--- config.mk ---
export PLATFORM = asap7
export DESIGN_NAME = load_store_unit
export DESIGN_NICKNAME = d
export VERILOG_FILES = /design/src/rtl/load_store_unit.sv
export SDC_FILE = /design/constraint.sdc
export NUM_CORES = 1
export LEC_CHECK = 0
export ABC_AREA = 0
export BUFFER_PORTS_ARGS = -buffer_cell BUFx2_ASAP7_75t_R
export CAP_MARGIN = 20
export CORE_MARGIN = 2
export CORE_UTILIZATION = 41
export CORNER = BC
export DETAILED_ROUTE_END_ITERATION = 10
export REMOVE_ABC_BUFFERS = 1
export SYNTH_ARGS = -nofsm -noshare
export SYNTH_HDL_FRONTEND = slang
export SYNTH_SLANG_ARGS = --single-unit
--- constraint.sdc ---
# times in ps, capacitances in fF
create_clock -name clock -period 280 [get_ports clock]
set_input_delay 28 -clock clock [delete_from_list [all_inputs] [get_ports clock]]
set_output_delay 28 -clock clock [all_outputs]
set_load 0.5 [all_outputs]
--- src/rtl/load_store_unit.sv ---
// load_store_unit -- initiator side of a word-organised data memory port.
//
// Takes one RV32I load/store at a time (LB/LH/LW/LBU/LHU/SB/SH/SW) and runs it
// against a memory with combinational read and posedge write commit.
// Sub-word stores are done as read-modify-write through a merge buffer.
//
// Flow: IDLE -> READ -> RESP          loads
//       IDLE -> WRITE -> RESP         SW
//       IDLE -> READ -> WRITE -> RESP SB/SH
//       IDLE -> RESP                  illegal funct3 / misaligned
//
// Ports:
//   clock, reset         clock, async active-low reset
//   req_valid/req_ready  request handshake (ready only in IDLE)
//   req_store            1 = store, 0 = load
//   req_funct3           RV32I width/sign code
//   req_addr, req_wdata  byte address, store data
//   resp_valid           one-cycle completion pulse
//   resp_rdata           extended load result, holds until next load
//   resp_error           illegal funct3 / misaligned, qualified by resp_valid
//   mem_read_enable, mem_write_enable, address (word index), write_data
//   read_data            combinational memory return
//
// Build option: LSU_MISALIGN_TRAP_EN -- when defined, misaligned H/W accesses
// are reported as errors with no memory access; otherwise the low address
// bits are masked off so the access is forced aligned.
module load_store_unit #(
  parameter int WORD_ADDR_BITS = 10
) (
  input  logic        clock,
  input  logic        reset,
  input  logic        req_valid,
  output logic        req_ready,
  input  logic        req_store,
  input  logic [2:0]  req_funct3,
  input  logic [31:0] req_addr,
  input  logic [31:0] req_wdata,
  output logic        resp_valid,
  output logic [31:0] resp_rdata,
  output logic        resp_error,
  output logic        mem_read_enable,
  output logic        mem_write_enable,
  output logic [31:0] address,
  output logic [31:0] write_data,
  input  logic [31:0] read_data
);

  typedef enum logic [1:0] {S_IDLE, S_READ, S_WRITE, S_RESP} state_e;

  state_e                    state_q, state_d;
  logic                      store_q;
  logic [2:0]                f3_q;
  logic [WORD_ADDR_BITS-1:0] idx_q;
  logic [31:0]               wdata_q;
  logic [1:0]                off_q;
  logic                      err_q;
  logic [31:0]               rdata_q;
  logic [31:0]               merge_q;

  logic        accept;
  logic        req_err;
  logic [1:0]  off_eff;
  logic        illegal;

  // Address bits above the word index wrap away by design.
  logic unused_addr_hi;
  assign unused_addr_hi = ^req_addr[31:WORD_ADDR_BITS+2];

  assign accept  = req_valid && (state_q == S_IDLE);
  assign illegal = (req_funct3 == 3'b011) || (req_funct3[2:1] == 2'b11) ||
                   (req_store && req_funct3[2]);

`ifdef LSU_MISALIGN_TRAP_EN
  logic misalign;
  assign misalign = ((req_funct3[1:0] == 2'b01) && req_addr[0]) ||
                    ((req_funct3[1:0] == 2'b10) && (req_addr[1:0] != 2'b00));
  assign req_err  = illegal || misalign;
  assign off_eff  = req_addr[1:0];
`else
  assign req_err = illegal;
  // Force alignment: halves drop addr[0], words drop addr[1:0].
  always_comb begin
    off_eff = req_addr[1:0];
    case (req_funct3[1:0])
      2'b01:   off_eff = {req_addr[1], 1'b0};
      2'b10:   off_eff = 2'b00;
      default: off_eff = req_addr[1:0];
    endcase
  end
`endif

  // Load extraction from the live memory return.
  logic [7:0]  byte_v;
  logic [15:0] half_v;
  logic [31:0] load_ext;
  assign byte_v = read_data[{off_q, 3'b000} +: 8];
  assign half_v = read_data[{off_q[1], 4'b0000} +: 16];

  always_comb begin
    case (f3_q)
      3'b000:  load_ext = {{24{byte_v[7]}}, byte_v};
      3'b001:  load_ext = {{16{half_v[15]}}, half_v};
      3'b100:  load_ext = {24'h0, byte_v};
      3'b101:  load_ext = {16'h0, half_v};
      default: load_ext = read_data;
    endcase
  end

  // Old word with the store lane substituted.
  logic [31:0] wmerge;
  always_comb begin
    wmerge = merge_q;
    if (f3_q[1:0] == 2'b00)      wmerge[{off_q, 3'b000} +: 8]     = wdata_q[7:0];
    else if (f3_q[1:0] == 2'b01) wmerge[{off_q[1], 4'b0000} +: 16] = wdata_q[15:0];
  end

  // State register
  always_ff @(posedge clock or negedge reset) begin
    if (!reset) state_q <= S_IDLE;
    else        state_q <= state_d;
  end

  // Next-state logic
  always_comb begin
    state_d = state_q;
    case (state_q)
      S_IDLE: begin
        if (req_valid) begin
          if (req_err)                                  state_d = S_RESP;
          else if (req_store && req_funct3[1:0] == 2'b10) state_d = S_WRITE;
          else                                          state_d = S_READ;
        end
      end
      S_READ:  state_d = store_q ? S_WRITE : S_RESP;
      S_WRITE: state_d = S_RESP;
      S_RESP:  state_d = S_IDLE;
      default: state_d = S_IDLE;
    endcase
  end

  // Request latch, load result and merge buffer
  always_ff @(posedge clock or negedge reset) begin
    if (!reset) begin
      store_q <= 1'b0;
      f3_q    <= 3'b000;
      idx_q   <= '0;
      wdata_q <= 32'h0;
      off_q   <= 2'b00;
      err_q   <= 1'b0;
      rdata_q <= 32'h0;
      merge_q <= 32'h0;
    end else begin
      if (accept) begin
        store_q <= req_store;
        f3_q    <= req_funct3;
        idx_q   <= req_addr[WORD_ADDR_BITS+1:2];
        wdata_q <= req_wdata;
        off_q   <= off_eff;
        err_q   <= req_err;
      end
      if (state_q == S_READ) begin
        if (store_q) merge_q <= read_data;
        else         rdata_q <= load_ext;
      end
    end
  end

  assign resp_rdata = rdata_q;

  // Outputs decoded from state; strobes drop as soon as reset forces IDLE.
  always_comb begin
    req_ready        = 1'b0;
    resp_valid       = 1'b0;
    resp_error       = 1'b0;
    mem_read_enable  = 1'b0;
    mem_write_enable = 1'b0;
    address          = 32'h0;
    write_data       = 32'h0;
    case (state_q)
      S_IDLE: req_ready = 1'b1;
      S_READ: begin
        mem_read_enable = 1'b1;
        address         = {{(32-WORD_ADDR_BITS){1'b0}}, idx_q};
      end
      S_WRITE: begin
        mem_write_enable = 1'b1;
        address          = {{(32-WORD_ADDR_BITS){1'b0}}, idx_q};
        write_data       = (f3_q[1:0] == 2'b10) ? wdata_q : wmerge;
      end
      S_RESP: begin
        resp_valid = 1'b1;
        resp_error = err_q;
      end
      default: ;
    endcase
  end

endmodule

--- asap7_excerpts/config.mk ---
# Some lines of asap7/config.mk
# A value set with ?= is a default, which the design's own settings replace.
export DONT_USE_CELLS          = *x1p*_ASAP7* *xp*_ASAP7*
export DONT_USE_CELLS          += SDF* ICG*
export IO_PLACER_H             ?= M4
export IO_PLACER_V             ?= M5
export MIN_ROUTING_LAYER       ?= M2
export MIN_CLK_ROUTING_LAYER   ?= M4
export MAX_ROUTING_LAYER       ?= M7
--- asap7_excerpts/tech.lef ---
# Some lines of asap7/lef/asap7_tech_1x_201209.lef
LAYER M1
  TYPE ROUTING ;
  DIRECTION VERTICAL ;
  PITCH 0.036 ;
  WIDTH 0.018 ;
END M1
LAYER M2
  TYPE ROUTING ;
  DIRECTION HORIZONTAL ;
  WIDTH 0.018 ;
  PITCH 0.045 0.036 ;
END M2
LAYER M3
  TYPE ROUTING ;
  DIRECTION VERTICAL ;
  PITCH 0.036 ;
  WIDTH 0.018 ;
END M3
LAYER M4
  TYPE ROUTING ;
  DIRECTION HORIZONTAL ;
  PITCH 0.048 ;
  WIDTH 0.024 ;
END M4
LAYER M5
  TYPE ROUTING ;
  DIRECTION VERTICAL ;
  PITCH 0.048 ;
  WIDTH 0.024 ;
END M5
LAYER M6
  TYPE ROUTING ;
  DIRECTION HORIZONTAL ;
  PITCH 0.064 ;
  WIDTH 0.032 ;
END M6
LAYER M7
  TYPE ROUTING ;
  DIRECTION VERTICAL ;
  PITCH 0.064 ;
  WIDTH 0.032 ;
  TYPE ROUTING ;
  DIRECTION VERTICAL ;
END M7
# Some lines of asap7/lef/asap7sc7p5t_28_R_1x_220121a.lef
SITE asap7sc7p5t
  CLASS CORE ;
  SIZE 0.054 BY 0.270 ;
END asap7sc7p5t
--- asap7_excerpts/setRC.tcl ---
# Some lines of asap7/setRC.tcl
# Resistance in kohm and capacitance in fF, per um of wire. Final timing uses extracted values instead.
set_layer_rc -layer M2 -resistance 4.62311E-02 -capacitance 1.84542E-01
set_layer_rc -layer M3 -resistance 3.63251E-02 -capacitance 1.53955E-01
set_layer_rc -layer M4 -resistance 2.03083E-02 -capacitance 1.89434E-01
set_layer_rc -layer M5 -resistance 1.93005E-02 -capacitance 1.71593E-01
set_layer_rc -layer M6 -resistance 1.18619E-02 -capacitance 1.76146E-01
set_layer_rc -layer M7 -resistance 1.25311E-02 -capacitance 1.47030E-01
set_wire_rc -signal -resistance 3.23151E-02 -capacitance 1.73323E-01
set_wire_rc -clock -resistance 5.13971E-02 -capacitance 1.44549E-01
--- asap7_excerpts/cells.lib ---
/* An excerpt, not the whole library; the values are those that the flow read. It holds, for a
   selection of cell families, the type with the most total area after synthesis (run 1). It also
   covers part of the worst setup path after layout (run 1). Delay tables are given for some arcs of
   that path. Of an arc's conditions, only those that set its delay on the path are kept. Further
   tables are examples, with their first few index points only. Units and nominal conditions, the
   same in each file, are given once. Other cells, attributes and tables are omitted. */
/* asap7/lib/NLDM/asap7sc7p5t_AO_RVT_FF_nldm_211120.lib.gz */
library (asap7sc7p5t_AO_RVT_FF_nldm_211120) {
  delay_model : table_lookup;
  capacitive_load_unit (1,ff);
  leakage_power_unit : "1pW";
  time_unit : "1ps";
  voltage_unit : "1V";
  nom_temperature : 0;
  nom_voltage : 0.77;
  operating_conditions (PVT_0P77V_0C) {
    process : 1;
    temperature : 0;
    voltage : 0.77;
  }
  cell (AO21x1_ASAP7_75t_R) {
    area : 0.08748;
    leakage_power () {
      value : 82.0151;
    }
    pin (Y) {
      direction : output;
      function : "(A1 * A2) + (B)";
      max_capacitance : 46.08;
    }
    pin (A1) {
      direction : input;
      capacitance : 0.620008;
    }
    pin (A2) {
      direction : input;
      capacitance : 0.634173;
    }
    pin (B) {
      direction : input;
      capacitance : 0.634463;
    }
  }
}
/* asap7/lib/NLDM/asap7sc7p5t_INVBUF_RVT_FF_nldm_220122.lib.gz */
library (asap7sc7p5t_INVBUF_RVT_FF_nldm_211120) {
  lu_table_template (delay_template_7x7_x1) {
    variable_1 : input_net_transition;
    variable_2 : total_output_net_capacitance;
  }
  cell (BUFx2_ASAP7_75t_R) {
    area : 0.0729;
    leakage_power () {
      value : 86.9786;
    }
    pin (Y) {
      direction : output;
      function : "A";
      max_capacitance : 92.16;
      timing () {
        related_pin : "A";
        timing_sense : positive_unate;
        timing_type : combinational;
        cell_rise (delay_template_7x7_x1) {
          index_1 ("5, 10, 20, 40, 80, 160, 320");
          index_2 ("1.44, 2.88, 5.76, 11.52, 23.04, 46.08, 92.16");
          values ( \
            "12.833, 15.1458, 19.2469, 27.0069, 42.2618, 72.6543, 133.354", \
            "14.375, 16.6819, 20.7855, 28.5441, 43.7948, 74.1835, 134.892", \
            "17.1077, 19.4002, 23.4934, 31.2509, 46.5124, 76.8973, 137.61", \
            "20.8177, 23.184, 27.2907, 35.1222, 50.3904, 80.7705, 141.482", \
            "25.6039, 28.1015, 32.3042, 40.0777, 55.4388, 85.8452, 146.558", \
            "31.6728, 34.398, 38.8072, 46.5747, 61.8341, 92.0182, 152.527", \
            "38.4882, 41.6179, 46.4592, 54.3858, 69.8277, 100.137, 160.306" \
          );
        }
      }
    }
    pin (A) {
      direction : input;
      capacitance : 0.577042;
    }
  }
}
/* asap7/lib/NLDM/asap7sc7p5t_OA_RVT_FF_nldm_211120.lib.gz */
library (asap7sc7p5t_OA_RVT_FF_nldm_211120) {
  lu_table_template (delay_template_7x7_x1) {
    variable_1 : input_net_transition;
    variable_2 : total_output_net_capacitance;
  }
  cell (OA21x2_ASAP7_75t_R) {
    area : 0.10206;
    leakage_power () {
      value : 118.393;
    }
    pin (Y) {
      direction : output;
      function : "(A1 * B) + (A2 * B)";
      max_capacitance : 92.16;
    }
    pin (A1) {
      direction : input;
      capacitance : 0.618357;
    }
    pin (A2) {
      direction : input;
      capacitance : 0.64849;
    }
    pin (B) {
      direction : input;
      capacitance : 0.636321;
    }
  }
  cell (OA22x2_ASAP7_75t_R) {
    area : 0.1458;
    pin (Y) {
      direction : output;
      function : "(A1 * B1) + (A1 * B2) + (A2 * B1) + (A2 * B2)";
      max_capacitance : 92.16;
      timing () {
        related_pin : "B2";
        timing_sense : positive_unate;
        timing_type : combinational;
        when : "(A1 * A2 * !B1)";
        cell_fall (delay_template_7x7_x1) {
          index_1 ("5, 10, 20, 40, 80, 160, 320");
          index_2 ("1.44, 2.88, 5.76, 11.52, 23.04, 46.08, 92.16");
          values ( \
            "18.8351, 21.3422, 25.4954, 32.7595, 46.3786, 73.1656, 126.545", \
            "20.2294, 22.743, 26.9007, 34.1684, 47.8022, 74.5832, 127.969", \
            "23.4072, 25.9062, 30.0225, 37.2954, 50.924, 77.7088, 131.089", \
            "28.9126, 31.4856, 35.6695, 42.9398, 56.533, 83.3095, 136.689", \
            "36.6585, 39.354, 43.6581, 50.9578, 64.707, 91.553, 144.915", \
            "47.788, 50.757, 55.2714, 62.7908, 76.5743, 103.388, 157.066", \
            "64.0434, 67.3811, 72.4106, 80.2563, 94.0744, 120.772, 174.194" \
          );
        }
      }
    }
    pin (A1) {
      direction : input;
      capacitance : 0.610814;
    }
    pin (A2) {
      direction : input;
      capacitance : 0.649591;
    }
    pin (B1) {
      direction : input;
      capacitance : 0.563203;
    }
    pin (B2) {
      direction : input;
      capacitance : 0.618206;
    }
  }
}
/* asap7/lib/NLDM/asap7sc7p5t_SIMPLE_RVT_FF_nldm_211120.lib.gz */
library (asap7sc7p5t_SIMPLE_RVT_FF_nldm_250407) {
  lu_table_template (delay_template_7x7) {
    variable_1 : input_net_transition;
    variable_2 : total_output_net_capacitance;
  }
  cell (NOR2x1_ASAP7_75t_R) {
    area : 0.08748;
    cell_leakage_power : 45.8729;
    leakage_power () {
      value : 45.8729;
    }
    pin (Y) {
      direction : output;
      function : "(!A * !B)";
      max_capacitance : 46.08;
    }
    pin (A) {
      direction : input;
      capacitance : 1.08944;
    }
    pin (B) {
      direction : input;
      capacitance : 1.10419;
    }
  }
  cell (NOR2x2_ASAP7_75t_R) {
    area : 0.1458;
    pin (Y) {
      direction : output;
      function : "(!A * !B)";
      max_capacitance : 92.16;
      timing () {
        related_pin : "A";
        timing_sense : negative_unate;
        timing_type : combinational;
        cell_fall (delay_template_7x7) {
          index_1 ("5, 10, 20, 40, 80, 160, 320");
          index_2 ("1.44, 2.88, 5.76, 11.52, 23.04, 46.08, 92.16");
          values ( \
            "6.93264, 8.73211, 12.1946, 18.9811, 32.4361, 59.2911, 112.931", \
            "8.44666, 10.2645, 13.7471, 20.5541, 34.041, 60.8854, 114.546", \
            "10.7156, 13.02, 16.8879, 23.7455, 37.2477, 64.1424, 117.774", \
            "13.7775, 16.8085, 21.8272, 29.9906, 43.7167, 70.5953, 124.258", \
            "17.9366, 21.8517, 28.4557, 39.1611, 55.9979, 83.5882, 137.283", \
            "23.6692, 28.6913, 37.2894, 51.4539, 73.5418, 107.884, 163.325", \
            "31.7071, 38.2692, 49.5177, 67.7089, 96.9505, 142.348, 211.687" \
          );
        }
      }
    }
    pin (A) {
      direction : input;
      capacitance : 2.10831;
    }
    pin (B) {
      direction : input;
      capacitance : 2.22658;
    }
  }
}
/* asap7/lib/NLDM/asap7sc7p5t_SEQ_RVT_FF_nldm_220123.lib */
library (asap7sc7p5t_SEQ_RVT_FF_nldm_220123) {
  power_lut_template (passive_power_template_7x1) {
    variable_1 : input_transition_time;
  }
  cell (DFFASRHQNx1_ASAP7_75t_R) {
    area : 0.37908;
    leakage_power () {
      value : 190.671;
    }
    pin (QN) {
      direction : output;
      function : "IQN";
      max_capacitance : 46.08;
    }
    pin (CLK) {
      direction : input;
      capacitance : 0.503152;
      internal_power () {
        when : "(!D * !RESETN * !SETN * !QN)";
        rise_power (passive_power_template_7x1) {
          index_1 ("5, 10");
          values ( \
            "0.3345, 0.32966" \
          );
        }
      }
    }
    pin (D) {
      direction : input;
      capacitance : 0.623429;
    }
    pin (RESETN) {
      direction : input;
      capacitance : 0.802909;
    }
    pin (SETN) {
      direction : input;
      capacitance : 1.16446;
    }
    ff (IQN,IQNN) {
      clear : "!SETN";
      clocked_on : "CLK";
      next_state : "!D";
      preset : "!RESETN";
    }
  }
}
* After elaboration in Yosys (flattened, before gate mapping)
Index checks and enable logic that the tools add are counted.
** Storage, ports and cells
- Bits of input ports :: 103
- Output and inout port bits :: 101
- Bits in registers :: 115
** Cells by class
- Reduce and logical (&&, ||, !) cells :: 11
- Equal/unequal tests :: 13
- Add/subtract/negate cells :: 2
- Bitwise gates (word level) :: 1
- Shift-type cells :: 6
- Mux-type cells :: 19
** Operators with widths (number)
- 32-bit two-way mux :: 4
- 32-bit one-hot mux with 4 select lines :: 1
- 32-bit bitwise mux :: 2
- 16-bit by 7-bit variable shift with 32-bit output (first input constant) :: 1
- 8-bit by 7-bit variable shift with 32-bit output (first input constant) :: 1
- 16-bit by 7-bit indexed part select with 32-bit output :: 1
- 32-bit by 6-bit indexed part select with 16-bit output :: 1
- 32-bit by 6-bit indexed part select with 8-bit output :: 1
- 8-bit by 7-bit indexed part select with 32-bit output :: 1
- 5-bit negator with 7-bit output :: 2
- 2-bit equality test (second input constant) :: 5
- 10-bit two-way mux :: 1
- 2-bit one-hot mux with 4 select lines :: 1
- 2-bit by 1-bit equality test with 1-bit output (second input constant) :: 3
- 3-bit equality test (second input constant) :: 2
- 1-bit two-way mux :: 6
- 2-bit two-way mux :: 3
- 2-bit logical NOT :: 2
- 2-bit one-hot mux with 2 select lines :: 1
- 2-bit AND reduction :: 2
- 3-bit by 1-bit equality test with 1-bit output (second input constant) :: 1
- 3-bit by 2-bit equality test with 1-bit output (second input constant) :: 1
- 1-bit logical AND :: 3
- 3-bit logical NOT :: 1
- 4 further kinds :: 5

* Longest topological paths before layout
Gate-level depths: netlist (run 1).
- Word-level depth :: 7
- Depth in mapped cells :: 7
- Gate-level depth less buffers :: 5

* Least setup slack after synthesis (run 1)
Ideal clock, no wire load.
- Path type :: reg-to-output
- From :: register off_q[1]
- To :: output write_data[14]
- Cell stages (with the launch flop) :: 7
- Arrival :: 161.8 ps
- Buffers on the path :: 2
- Slack :: 90.2 ps
- Required time :: 252.0 ps
- Cell sequence :: DFFASRHQNx1 > INVx1 > BUFx2 > OR3x1 > BUFx2 > NOR2x1 > OA31x2
** On the way
- Word-level cells in the longest chain between the ends :: 7
** Ends and longest elaborated chain
- from (decl) :: RTL line 55 : logic [1:0] off_q;
- from (signal assigned) :: RTL line 148 : off_q <= 2'b00;
- from (signal assigned) :: RTL line 158 : off_q <= off_eff;
- 5-bit negator with 7-bit output :: RTL line 114 : else if (f3_q[1:0] == 2'b01) wmerge[{off_q[1], 4'b0000} +: 16] = wdata_q[15:0];
- 16-bit by 7-bit indexed part select with 32-bit output / 16-bit by 7-bit variable shift with 32-bit output (equally long branches) :: RTL line 114
- 32-bit bitwise mux :: RTL line 114
- 32-bit two-way mux :: RTL line 114
- 32-bit two-way mux * :: RTL line 113 : if (f3_q[1:0] == 2'b00) wmerge[{off_q, 3'b000} +: 8] = wdata_q[7:0];
- 32-bit two-way mux * :: RTL line 188 : write_data = (f3_q[1:0] == 2'b10) ? wdata_q : wmerge;
- 32-bit two-way mux * :: RTL line 179 : case (state_q)
- to (decl) :: RTL line 44 : output logic [31:0] write_data,
Mark *: on every way between the ends. The rest lies on a longest branch, timed or not.

* Worst setup path in the final report (run 1)
- From :: register off_q[1]
- To :: output write_data[31]
Same word-level chain as after synthesis.

* The excerpt's cells in the synthesized netlist (run 1)
** Cells by type
- DFFASRHQNx1 :: number 115, area of all instances 43.594 µm²
- AO21x1 :: number 113, area of all instances 9.885 µm²
- NOR2x1 :: number 75, area of all instances 6.561 µm²
- OA21x2 :: number 57, area of all instances 5.817 µm²
- BUFx2 :: number 66, area of all instances 4.811 µm²
- OA22x2 :: number 8, area of all instances 1.166 µm²
- NOR2x2 :: number 1, area of all instances 0.146 µm²
- types not in the excerpt (25) :: number 378, area of all instances 36.363 µm²
- total :: number 813, area of all instances 108.344 µm²

* Cell delays on the worst setup path of the routed design (run 1)
Loads are pin plus wire capacitance. Wire resistance can move a delay away from a plain table lookup.
** Start of the path
- Path type :: reg-to-output
- Clock arrival at the launching flip-flop :: 61.4 ps
** Arc by arc
- DFFASRHQNx1 :: arc CLK->QN, transitions rise->rise, wire delay to the input 0.0 ps, input transition 11.6 ps, fanout 2, load 2.20 fF, arc delay 45.4 ps
- BUFx6f :: arc A->Y, transitions rise->rise, wire delay to the input 0.2 ps, input transition 23.4 ps, fanout 50, load 43.01 fF, arc delay 31.3 ps
- NOR2x2 :: arc A->Y, transitions rise->fall, wire delay to the input 9.3 ps, input transition 58.4 ps, fanout 8, load 7.28 fF, arc delay 27.1 ps
- OA21x2 :: arc A2->Y, transitions fall->fall, wire delay to the input 0.2 ps, input transition 33.4 ps, fanout 1, load 1.01 fF, arc delay 23.6 ps
- OA22x2 :: arc B2->Y, transitions fall->fall, wire delay to the input 0.1 ps, input transition 7.7 ps, fanout 1, load 1.31 fF, arc delay 19.3 ps
- AOI21x1 :: arc A1->Y, transitions fall->rise, wire delay to the input 0.1 ps, input transition 8.9 ps, fanout 1, load 1.11 fF, arc delay 8.9 ps
- BUFx2 :: arc A->Y, transitions rise->rise, wire delay to the input 0.2 ps, input transition 23.1 ps, fanout 1, load 0.70 fF, arc delay 16.5 ps
** End of the path
- Arrival :: 243.8 ps
- Required time :: 252.0 ps
- Slack :: 8.2 ps

==> flow_summary.toml, run 1 <==
[timing]
fin_crit_sh_pct = 97.1
fmax_mhz = 3680
rsz0062_at_grt = "no"
tightest_slew_ps = 115
period_needed_ps = 272
slew_viol_final = 0
finalClockSkew_ps = 4.11
setup_violations = 0
max_slew_margin_pct = 64.2
setup_slack_ps = 8.23
hold_viol_final = 0

[detailed_routing]
num_vias = 9441
drt-initial-drc-count = 328
vias_per_cell = 6.89
drt_first_pass_iters = 4
drc_errors = 0
wirelength_mm = 3.16
wl_m2_mm = 1.19
m4WireLength_um = 335
wl_m3_mm = 1.50
wire_per_inst_um = 2.31
ant_nets = 0

[synthesis]
synth_seq_area_share_pct = 40.2
async_reset_ff_share_pct = 100
synth.area.top_cells = "DFFASRHQNx1 40%, AO21x1 9.1%, NOR2x1 6.1%"
ys_ff_latch = 115
synth_warnings = 1
avgSynthCellArea_sq_um = 0.133
synth_top_area_share_pct = 40.2
synth-simple-area-share_pct = 18.7
synthAdderAreaFrac_pct = 0
synth_top_area_cell = "DFFASRHQNx1"
ys_types = 32
yosys_most_used_dff = "DFFASRHQNx1"
synth_compound_area_share_pct = 30.8
synth_most_common_cell = "DFFASRHQNx1"
synth_comb_area_leader = "compound AO/OA/AOI/OAI gates"
syn-instance-count = 813
syn_area_sq_um = 108
synth-xor-area-share_pct = 0.148
yosys-top-cells-count = "115 x DFFASRHQNx1, 113 x AO21x1, 76 x INVx1, 75 x NOR2x1, 66 x BUFx2"

[pwr]
power.share.switching_pct = 39.7
power.internal_w = 0.00288
p_seq_share_pct = 29.7
peakVddDrop_uv = 8640
pwr-share-clk_pct = 14.8
power.density_nw_per_um2 = 33400
leakage_nw = 70.5
power_frac_comb_pct = 55.5
switchingPower_w = 0.00190

[placement]
placed_cells = 1159
place_ws_ps = 51.5
portBuffers = 161
finalWeightedCongestion = 0.571
dp_hpwl_mm = 2.21

[critical_path]
crit_start = "off_q[1]"
critPathKind = "reg -> out"
critPathLaunchType = "register"
cp-end-kind = "output pin"
worstPathRequired_ps = 252
cp.arrival_ps = 244
cp_cell_sequence = "BUFx6f -> NOR2x2 -> OA21x2 -> OA22x2 -> AOI21x1 -> BUFx2"
cp_top_family = "compound AO/OA/AOI/OAI gates"
path_buf_inv = 2
critPathMaxStageDelay_ps = 45
r2r-start = "f3_q[1]"
cpMaxStageDelayCell = "DFFASRHQNx1"
path_max_fanout = 50

[grt]
grt_pass1_wl_mm = 4.74
grt_pass1_vias = 8580
grt_max_degree = 51
grt_overflow = 0
gr-usage-all-layers_pct = 9.04

[clock_tree]
cts_made_buffers = 17
clock-sinks = 115
htreeDepth = 4
worstSkewPairLatency_ps = 62
root_buffer = "BUFx4"
clockBufferDepth = 2
cts_tree = "done"
clk_pin_slew_worst_paths_ps = 12

[finish]
fillers = 1485
antenna_cells = 0
drive_gt1_share_pct = 45.5
instances_no_fill = 1370
final_nets = 1342
area_growth_pct = 32.0

[floorplanning]
core_sq_um = 258
initial_core_util_pct = 42.0
die_h_um = 20.3
ioPinCount = 204
die_width_um = 20.3
dieArea_sq_um = 410
rows = 59

[job]
maxCapViolCount = 0

[worst_hold_path]
worstHoldPathType = "in -> reg"
hold_start = "req_wdata[28]"

[run_status]
status = "finished, final reports clean"
==> cell usage in the layout (no fill, tap or decap), types with 22 or more instances in the layout <==
cell	instances
TIELOx1	22
INVx1	75
AND2x2	22
AO21x1	113
NOR2x1	73
TIEHIx1	115
OR3x1	28
OR2x2	23
DFFASRHQNx1	115
OA21x2	57
OA211x2	44
NAND2x1	51
BUFx2	334
AO221x1	26
==> worst reg2reg max path, stage delays in order, from the launching register on <==
cell and delay [ps]:
DFFASRHQNx1 50, BUFx6f 26, NAND2x1 19, BUFx3 26
NOR3x1 47, OA211x2 39
==> what timing repair did <==
action / 4_1_cts / 5_1_grt
setup buffers: 2 / 3
pin swaps: 1 / 2
hold buffers: 167 / 7
endpoints found under the hold margin: 141 / 7
resized for setup: 7 / 9
setup endpoints to repair: 34 / 40
==> power groups by stage <==
stage | Clock, W | Combinational, W | Sequential [W]
finish | 0.000709 | 0.00265 | 0.00142
global route | 0.000736 | 0.00278 | 0.00144
CTS | 0.000715 | 0.00262 | 0.00142
detailed placement | 0 | 0.00250 | 0.00144
global placement | 0 | 0.00249 | 0.00144
floorplan | 0 | 0.00193 | 0.00145
==> sequential cells by signal, summed over array words and instances (netlist names) <==
register and count:
merge_q 32, resp_rdata 32, wdata_q 32, idx_q 10, f3_q 3, off_q 2
state_q 2, err_q 1, store_q 1
==> final cells by class <==
cell class / instances / area [sq um] / area share [%]
Inverter: 79 / 3.53 / 2.47
Multi-Input combinational cell: 527 / 54.0 / 37.8
Tie cell: 137 / 5.99 / 4.19
Sequential cell: 115 / 43.6 / 30.5
Clock buffer: 19 / 3.72 / 2.60
Tap cell: 118 / 3.44 / 2.41
Clock inverter: 13 / 1.41 / 0.989
Timing Repair Buffer: 362 / 27.3 / 19.1
==> per-stage QoR <==
| step | hold slack, ps | power, W | util (%) | setup TNS (ps) | instance area (sq um) |
|---|---|---|---|---|---|
| 2_1_floorplan | 11.1 | 0.00338 | - | -8417 | 107 |
| 3_3_place_gp | 38.5 | 0.00393 | 48.2 | 0 | 124 |
| 3_5_place_dp | 38.7 | 0.00394 | 48.2 | 0 | 124 |
| 4_1_cts | 0.0835 | 0.00476 | 55.0 | 0 | 142 |
| 5_1_grt | 0.147 | 0.00495 | 55.4 | 0 | 143 |
| 6_report | 2.25 | 0.00478 | 55.4 | 0 | 143 |
==> worst paths after layout <==
path                                  end  slack, ps  depth (start not counted)
setup / recovery           write_data[31]          8                          6
hold / removal                wdata_q[28]          2                          4
setup reg to reg           resp_rdata[22]         59                          5
hold reg to reg            resp_rdata[14]         39                          1
max in group asynchronous     merge_q[10]        198                          5
min in group asynchronous      wdata_q[0]          9                          4
==> kinds of logic after synthesis <==
group | count (synthesis)
compound gates | 299
xor+xnor | 1
buf+inv | 169
flops | 115
other cells | 2
simple gates | 227
==> routing by layer <==
layer | vias to the layer above | share of wire [%] | GRT usage [%]
M1 | 3508 | - | -
M4 | 112 | 11 | 3.00
M7 | - | 0 | 0
M2 | 5195 | 38 | 20.5
M5 | 0 | 4.2 | 2.64
M6 | 0 | 0 | 0
M3 | 626 | 47 | 18.0
No activity file was read; power rests on OpenSTA's default activity.
==> inputs of run 2 (changes only) <==
--- a/config.mk
+++ b/config.mk
@@ -12,7 +12,6 @@
 export CORE_UTILIZATION = 41
 export CORNER = BC
 export DETAILED_ROUTE_END_ITERATION = 10
-export REMOVE_ABC_BUFFERS = 1
 export SYNTH_ARGS = -nofsm -noshare
 export SYNTH_HDL_FRONTEND = slang
 export SYNTH_SLANG_ARGS = --single-unit
==> run 2 against run 1 <==
  * Utilization grew 0.41 points
  * Total power increased by 1.3%
  * Sequential power hardly changed
  * Die area stayed put
  * Design area rose by 0.74%
  * Critical path type unchanged
  * Combinational power rose by 2%
  * Global-route usage rose by 0.099 points
  * Critical endpoint is now write_data[10]
==> flow_summary.toml, run 2 (synthesis results as in run 1) <==
[critical_path]
critPathKind = "reg -> out"
critPathMostFrequentCell = "OA21x2"
r2r_slack_ps = 45
path_max_fanout = 20
critPathMaxStageDelay_ps = 52
cp-end-kind = "output pin"
cp.arrival_ps = 243
cpMaxStageDelayCell = "DFFASRHQNx1"
worstPathRequired_ps = 252
cp_cell_sequence = "BUFx10 -> AND2x2 -> OA21x2 -> OA21x2 -> OA31x2 -> BUFx2"
critPathLaunchType = "register"

[pwr]
power.share.switching_pct = 39.3
peakVddDrop_uv = 9260
power.density_nw_per_um2 = 33600
power_frac_comb_pct = 56.0
switchingPower_w = 0.00190
power.internal_w = 0.00294
pwr-share-clk_pct = 14.7
p_seq_share_pct = 29.3
leakage_nw = 71.8

[timing]
tightest_slew_ps = 124
max_slew_margin_pct = 61.3
slew_viol_final = 0
tns_ps = 0
finalClockSkew_ps = 3.03
setup_violations = 0
fin_crit_sh_pct = 96.8
hold_viol_final = 0
period_needed_ps = 271
fmax_mhz = 3690
rsz0062_at_grt = "no"

[detailed_routing]
ant_nets = 0
drt_first_pass_iters = 4
vias_per_cell = 6.95
wirelength_mm = 3.26
drt-initial-drc-count = 379
drc_errors = 0
num_vias = 9589
wire_per_inst_um = 2.36

[clock_tree]
clockBufferDepth = 2
cts_made_buffers = 17
root_buffer = "BUFx4"
cts_tree = "done"
clock-sinks = 115
htreeDepth = 4
clk_pin_slew_worst_paths_ps = 12
worstSkewPairLatency_ps = 61

[floorplanning]
die_width_um = 20.3
core_sq_um = 258
die_h_um = 20.3
rows = 59
initial_core_util_pct = 42.0
ioPinCount = 204
dieArea_sq_um = 410

[finish]
antenna_cells = 0
multi_input_area_sq_um = 54.1
final_common_cell = "BUFx2"
area_growth_pct = 33.0
seq_area_sq_um = 43.6
drive_gt1_share_pct = 46.2
fillers = 1465
finish.utilization_pct = 55.8
final_nets = 1352
layout_common_cells = "339 x BUFx2, 115 x DFFASRHQNx1, 115 x TIEHIx1"
instances_no_fill = 1380

[grt]
m4_usage_pct = 3.00
grt.m3_usage_pct = 17.7
grt-busiest-layer = "M2"
grt_pass1_vias = 8409
grt_max_degree = 65
grt_overflow = 0
gr-usage-all-layers_pct = 9.14
use_m2_pct = 21.3
grt_pass1_wl_mm = 4.75

[placement]
finalWeightedCongestion = 0.561
dp_hpwl_mm = 2.27
placed_cells = 1159
portBuffers = 161

[worst_hold_path]
worstHoldPathType = "in -> reg"

[run_status]
status = "finished, final reports clean"

[job]
maxCapViolCount = 0
## run 2: layout make-up
class	instances	share of cell area [%]
Inverter	79	2.48
Sequential cell	115	30.3
Multi-Input combinational cell	527	37.5
Timing Repair Buffer	372	19.7
Tie cell	137	4.16
Clock inverter	11	0.648
Tap cell	118	2.39
Clock buffer	21	2.79
## run 2: per-layer routing
layer  routed length (um)  vias to the layer above
M1                      -                     3528
M2                   1220                     5203
M3                   1520                      737
M4                    381                      121
M5                    128                        0
M6                      0                        0
M7                      0                        -
## run 2: worst paths after layout
path / start / endpoint / cells after the start
setup / recovery: f3_q[0] / write_data[10] / 6
hold / removal: req_wdata[12] / wdata_q[12] / 4
setup reg to reg: off_q[1] / resp_rdata[24] / 5
hold reg to reg: resp_rdata[8] / resp_rdata[8] / 1
max in group asynchronous: reset / wdata_q[17] / 4
min in group asynchronous: reset / f3_q[1] / 3
## run 2: stage by stage
| stage | hold slack [ps] | total power (W) | cell area, sq um | worst slack [ps] |
|---|---|---|---|---|
| 2_1_floorplan | 11.1 | 0.00347 | 114 | 90.2 |
| 3_3_place_gp | 38.4 | 0.00392 | 124 | 39.7 |
| 3_5_place_dp | 38.5 | 0.00393 | 124 | 37.2 |
| 4_1_cts | 0.0214 | 0.00477 | 142 | 0.542 |
| 5_1_grt | -0.292 | 0.00501 | 144 | 1.79 |
| 6_report | 2.38 | 0.00485 | 144 | 8.99 |
## run 2: what timing repair did
| item | 4_1_cts | 5_1_grt |
|---|---|---|
| setup buffers | 3 | 7 |
| gates resized for setup | 10 | 17 |
| hold buffers | 167 | 10 |
| pin swaps | 1 | 1 |
| cloned | 0 | 2 |
| endpoints found under the setup margin | 36 | 42 |
| hold endpoints to repair | 120 | 10 |
## run 2: critical path, delay by kind of cell, from the launching register on
kind	cells	cell delay (ps)
compound gates	3	60
flops	1	52
buf+inv	2	40
simple gates	1	20
## run 2: power groups by stage
stage	Combinational, W	Clock (W)	Sequential [W]
floorplan	0.00213	0	0.00134
CTS	0.00264	0.000718	0.00142
detailed placement	0.00250	0	0.00143
global route	0.00284	0.000742	0.00144
finish	0.00271	0.000714	0.00142
global placement	0.00248	0	0.00143
==> inputs of run 3 (changes only) <==
--- a/config.mk
+++ b/config.mk
@@ -11,6 +11,7 @@
 export CORE_MARGIN = 2
 export CORE_UTILIZATION = 41
 export CORNER = BC
+export CTS_BUF_LIST = BUFx8_ASAP7_75t_R
 export DETAILED_ROUTE_END_ITERATION = 10
 export SYNTH_ARGS = -nofsm -noshare
 export SYNTH_HDL_FRONTEND = slang
==> run 3 against run 2 <==
  * The flow now finishes with violations (negative hold slack)
  * Sequential share of layout area increased by 2.3 points
  * Global-route usage decreased by 0.39 points
  * Clock skew shrank 0.65 ps
  * Non-clock buffer count down 123
  * Design area decreased by 7.0%
  * Sequential cell count unchanged
  * Wire length fell by 5.6%
  * Register-to-register slack improved by 5 ps
  * Worst hold slack lost 5.8 ps
  * Total power decreased by 5.5%
  * Fmax fell by 1.4%
  * Critical path type unchanged
  * Largest cell class unchanged
  * Largest power group unchanged
  * Highest routed layer unchanged
==> flow_summary.toml, run 3 (synthesis results as in run 1) <==
[run_status]
status = "finished with violations"
violations = "negative hold slack"

[floorplanning]
core_sq_um = 258
die_width_um = 20.3
die_h_um = 20.3
rows = 59
dieArea_sq_um = 410
initial_core_util_pct = 42.0
ioPinCount = 204

[grt]
grt_overflow = 0
grt_pass1_vias = 7812
grt_max_degree = 65
grt_pass1_wl_mm = 4.53
gr-usage-all-layers_pct = 8.75

[placement]
dp_hpwl_mm = 2.27
placed_area_sq_um = 124
portBuffers = 161
finalWeightedCongestion = 0.561
place_ws_ps = 37.2

[critical_path]
critPathLaunchType = "register"
path_max_fanout = 50
critPathKind = "reg -> out"
cp-end-kind = "output pin"
worstPathRequired_ps = 252
cp.arrival_ps = 247

[timing]
tightest_slew_ps = 143
hold_viol_final = 2
slew_viol_final = 0
fmax_mhz = 3640
fin_crit_sh_pct = 98.2
max_slew_margin_pct = 55.3
setup_violations = 0
rsz0062_at_grt = "no"
fin_hold_ws_ps = -3.37
finalClockSkew_ps = 2.38
setup_slack_ps = 5.07
period_needed_ps = 275
tns_ps = 0

[clock_tree]
cts_tree = "done"
htreeDepth = 4
clock-sinks = 115
root_buffer = "BUFx8"
cts_made_buffers = 17
clockBufferDepth = 2
worstSkewPairLatency_ps = 47
clk_pin_slew_worst_paths_ps = 12

[pwr]
leakage_nw = 64.8
peakVddDrop_uv = 9640
power.density_nw_per_um2 = 34200

[detailed_routing]
wire_per_inst_um = 2.45
ant_nets = 0
wirelength_mm = 3.07
num_vias = 8965
drc_errors = 0
vias_per_cell = 7.13
drt_first_pass_iters = 4
drt-initial-drc-count = 327

[job]
maxCapViolCount = 0

[finish]
antenna_cells = 0
area_growth_pct = 23.6
drive_gt1_share_pct = 40.1
design_area_sq_um = 134
final_common_cell = "BUFx2"
final_nets = 1229
layout_common_cells = "225 x BUFx2, 115 x DFFASRHQNx1, 115 x TIEHIx1"
fillers = 1468

[worst_hold_path]
worstHoldPathType = "in -> async"
==> run 3: changes by cell type in the layout (fill, tap and decap cells not counted) <==
| cell | before | now |
|---|---|---|
| BUFx2 | 339 | 225 |
| BUFx10 | 18 | 0 |
| BUFx8 | 2 | 19 |
| BUFx3 | 20 | 15 |
| BUFx4 | 3 | 0 |
| INVx1 | 73 | 76 |
| BUFx6f | 9 | 7 |
| BUFx12 | 1 | 0 |
| BUFx5 | 0 | 1 |
| INVx3 | 6 | 5 |
==> run 3: worst max-delay path: stages (launching register included) <==
cell and delay, ps:
DFFASRHQNx1 42, BUFx5 30, NOR2x2 29, OA21x2 25
OA22x2 19, AOI21x1 10, BUFx2 16
==> run 3: report_power, final <==
group,internal [W],switching [W]
Sequential,0.00110,0.000319
Clock,0.000329,0.000279
Combinational,0.00132,0.00124
Total,0.00274,0.00184
==> run 3: what timing repair did <==
action                                 4_1_cts  5_1_grt
setup buffers                                1        1
setup endpoints to repair                   34       36
endpoints found under the hold margin       71        0
resized for setup                            3        8
pin swaps                                    0        2
hold buffers                                64        0
==> run 3: cell type report <==
type	instances	area [sq um]	share of cell area [%]
tie cells	137	5.99	4.47
well taps	118	3.44	2.57
clock buffers	19	3.32	2.48
flip-flops and latches	115	43.6	32.5
repair buffers	249	19.0	14.2
inverters	79	3.53	2.63
multi-input cells	527	54.1	40.4
clock inverters	13	1.04	0.773
==> run 3: per-layer routing <==
metal | vias up | routed length, um | GRT usage [%]
M1 | 3282 | - | -
M2 | 4960 | 1210 | 20.8
M3 | 613 | 1430 | 16.7
M4 | 110 | 320 | 3.00
M5 | 0 | 114 | 2.41
M6 | 0 | 0 | 0
M7 | - | 0 | 0
==> run 3: per-stage QoR <==
step	cells	total power, W	hold WS, ps	utilization [%]
final	1257	0.00458	-3.37	51.9
after global routing	1257	0.00474	0.0236	51.9
after CTS	1256	0.00456	0.410	51.8
after detailed placement	1159	0.00393	38.5	48.2
after global placement	1159	0.00392	38.4	48.2
after floorplan	948	0.00347	11.1	-
==> run 3: path summary, 6_finish.rpt <==
check / from / to / cells past startpoint / slack [ps]
hold reg to reg: off_q[0] / off_q[0] / 1 / 39
max in group asynchronous: reset / wdata_q[17] / 2 / 205
min in group clock: read_data[29] / merge_q[29] / 2 / 3
setup / recovery: off_q[1] / write_data[26] / 6 / 5
setup reg to reg: f3_q[1] / resp_rdata[24] / 5 / 50
hold / removal: reset / resp_rdata[23] / 1 / -3
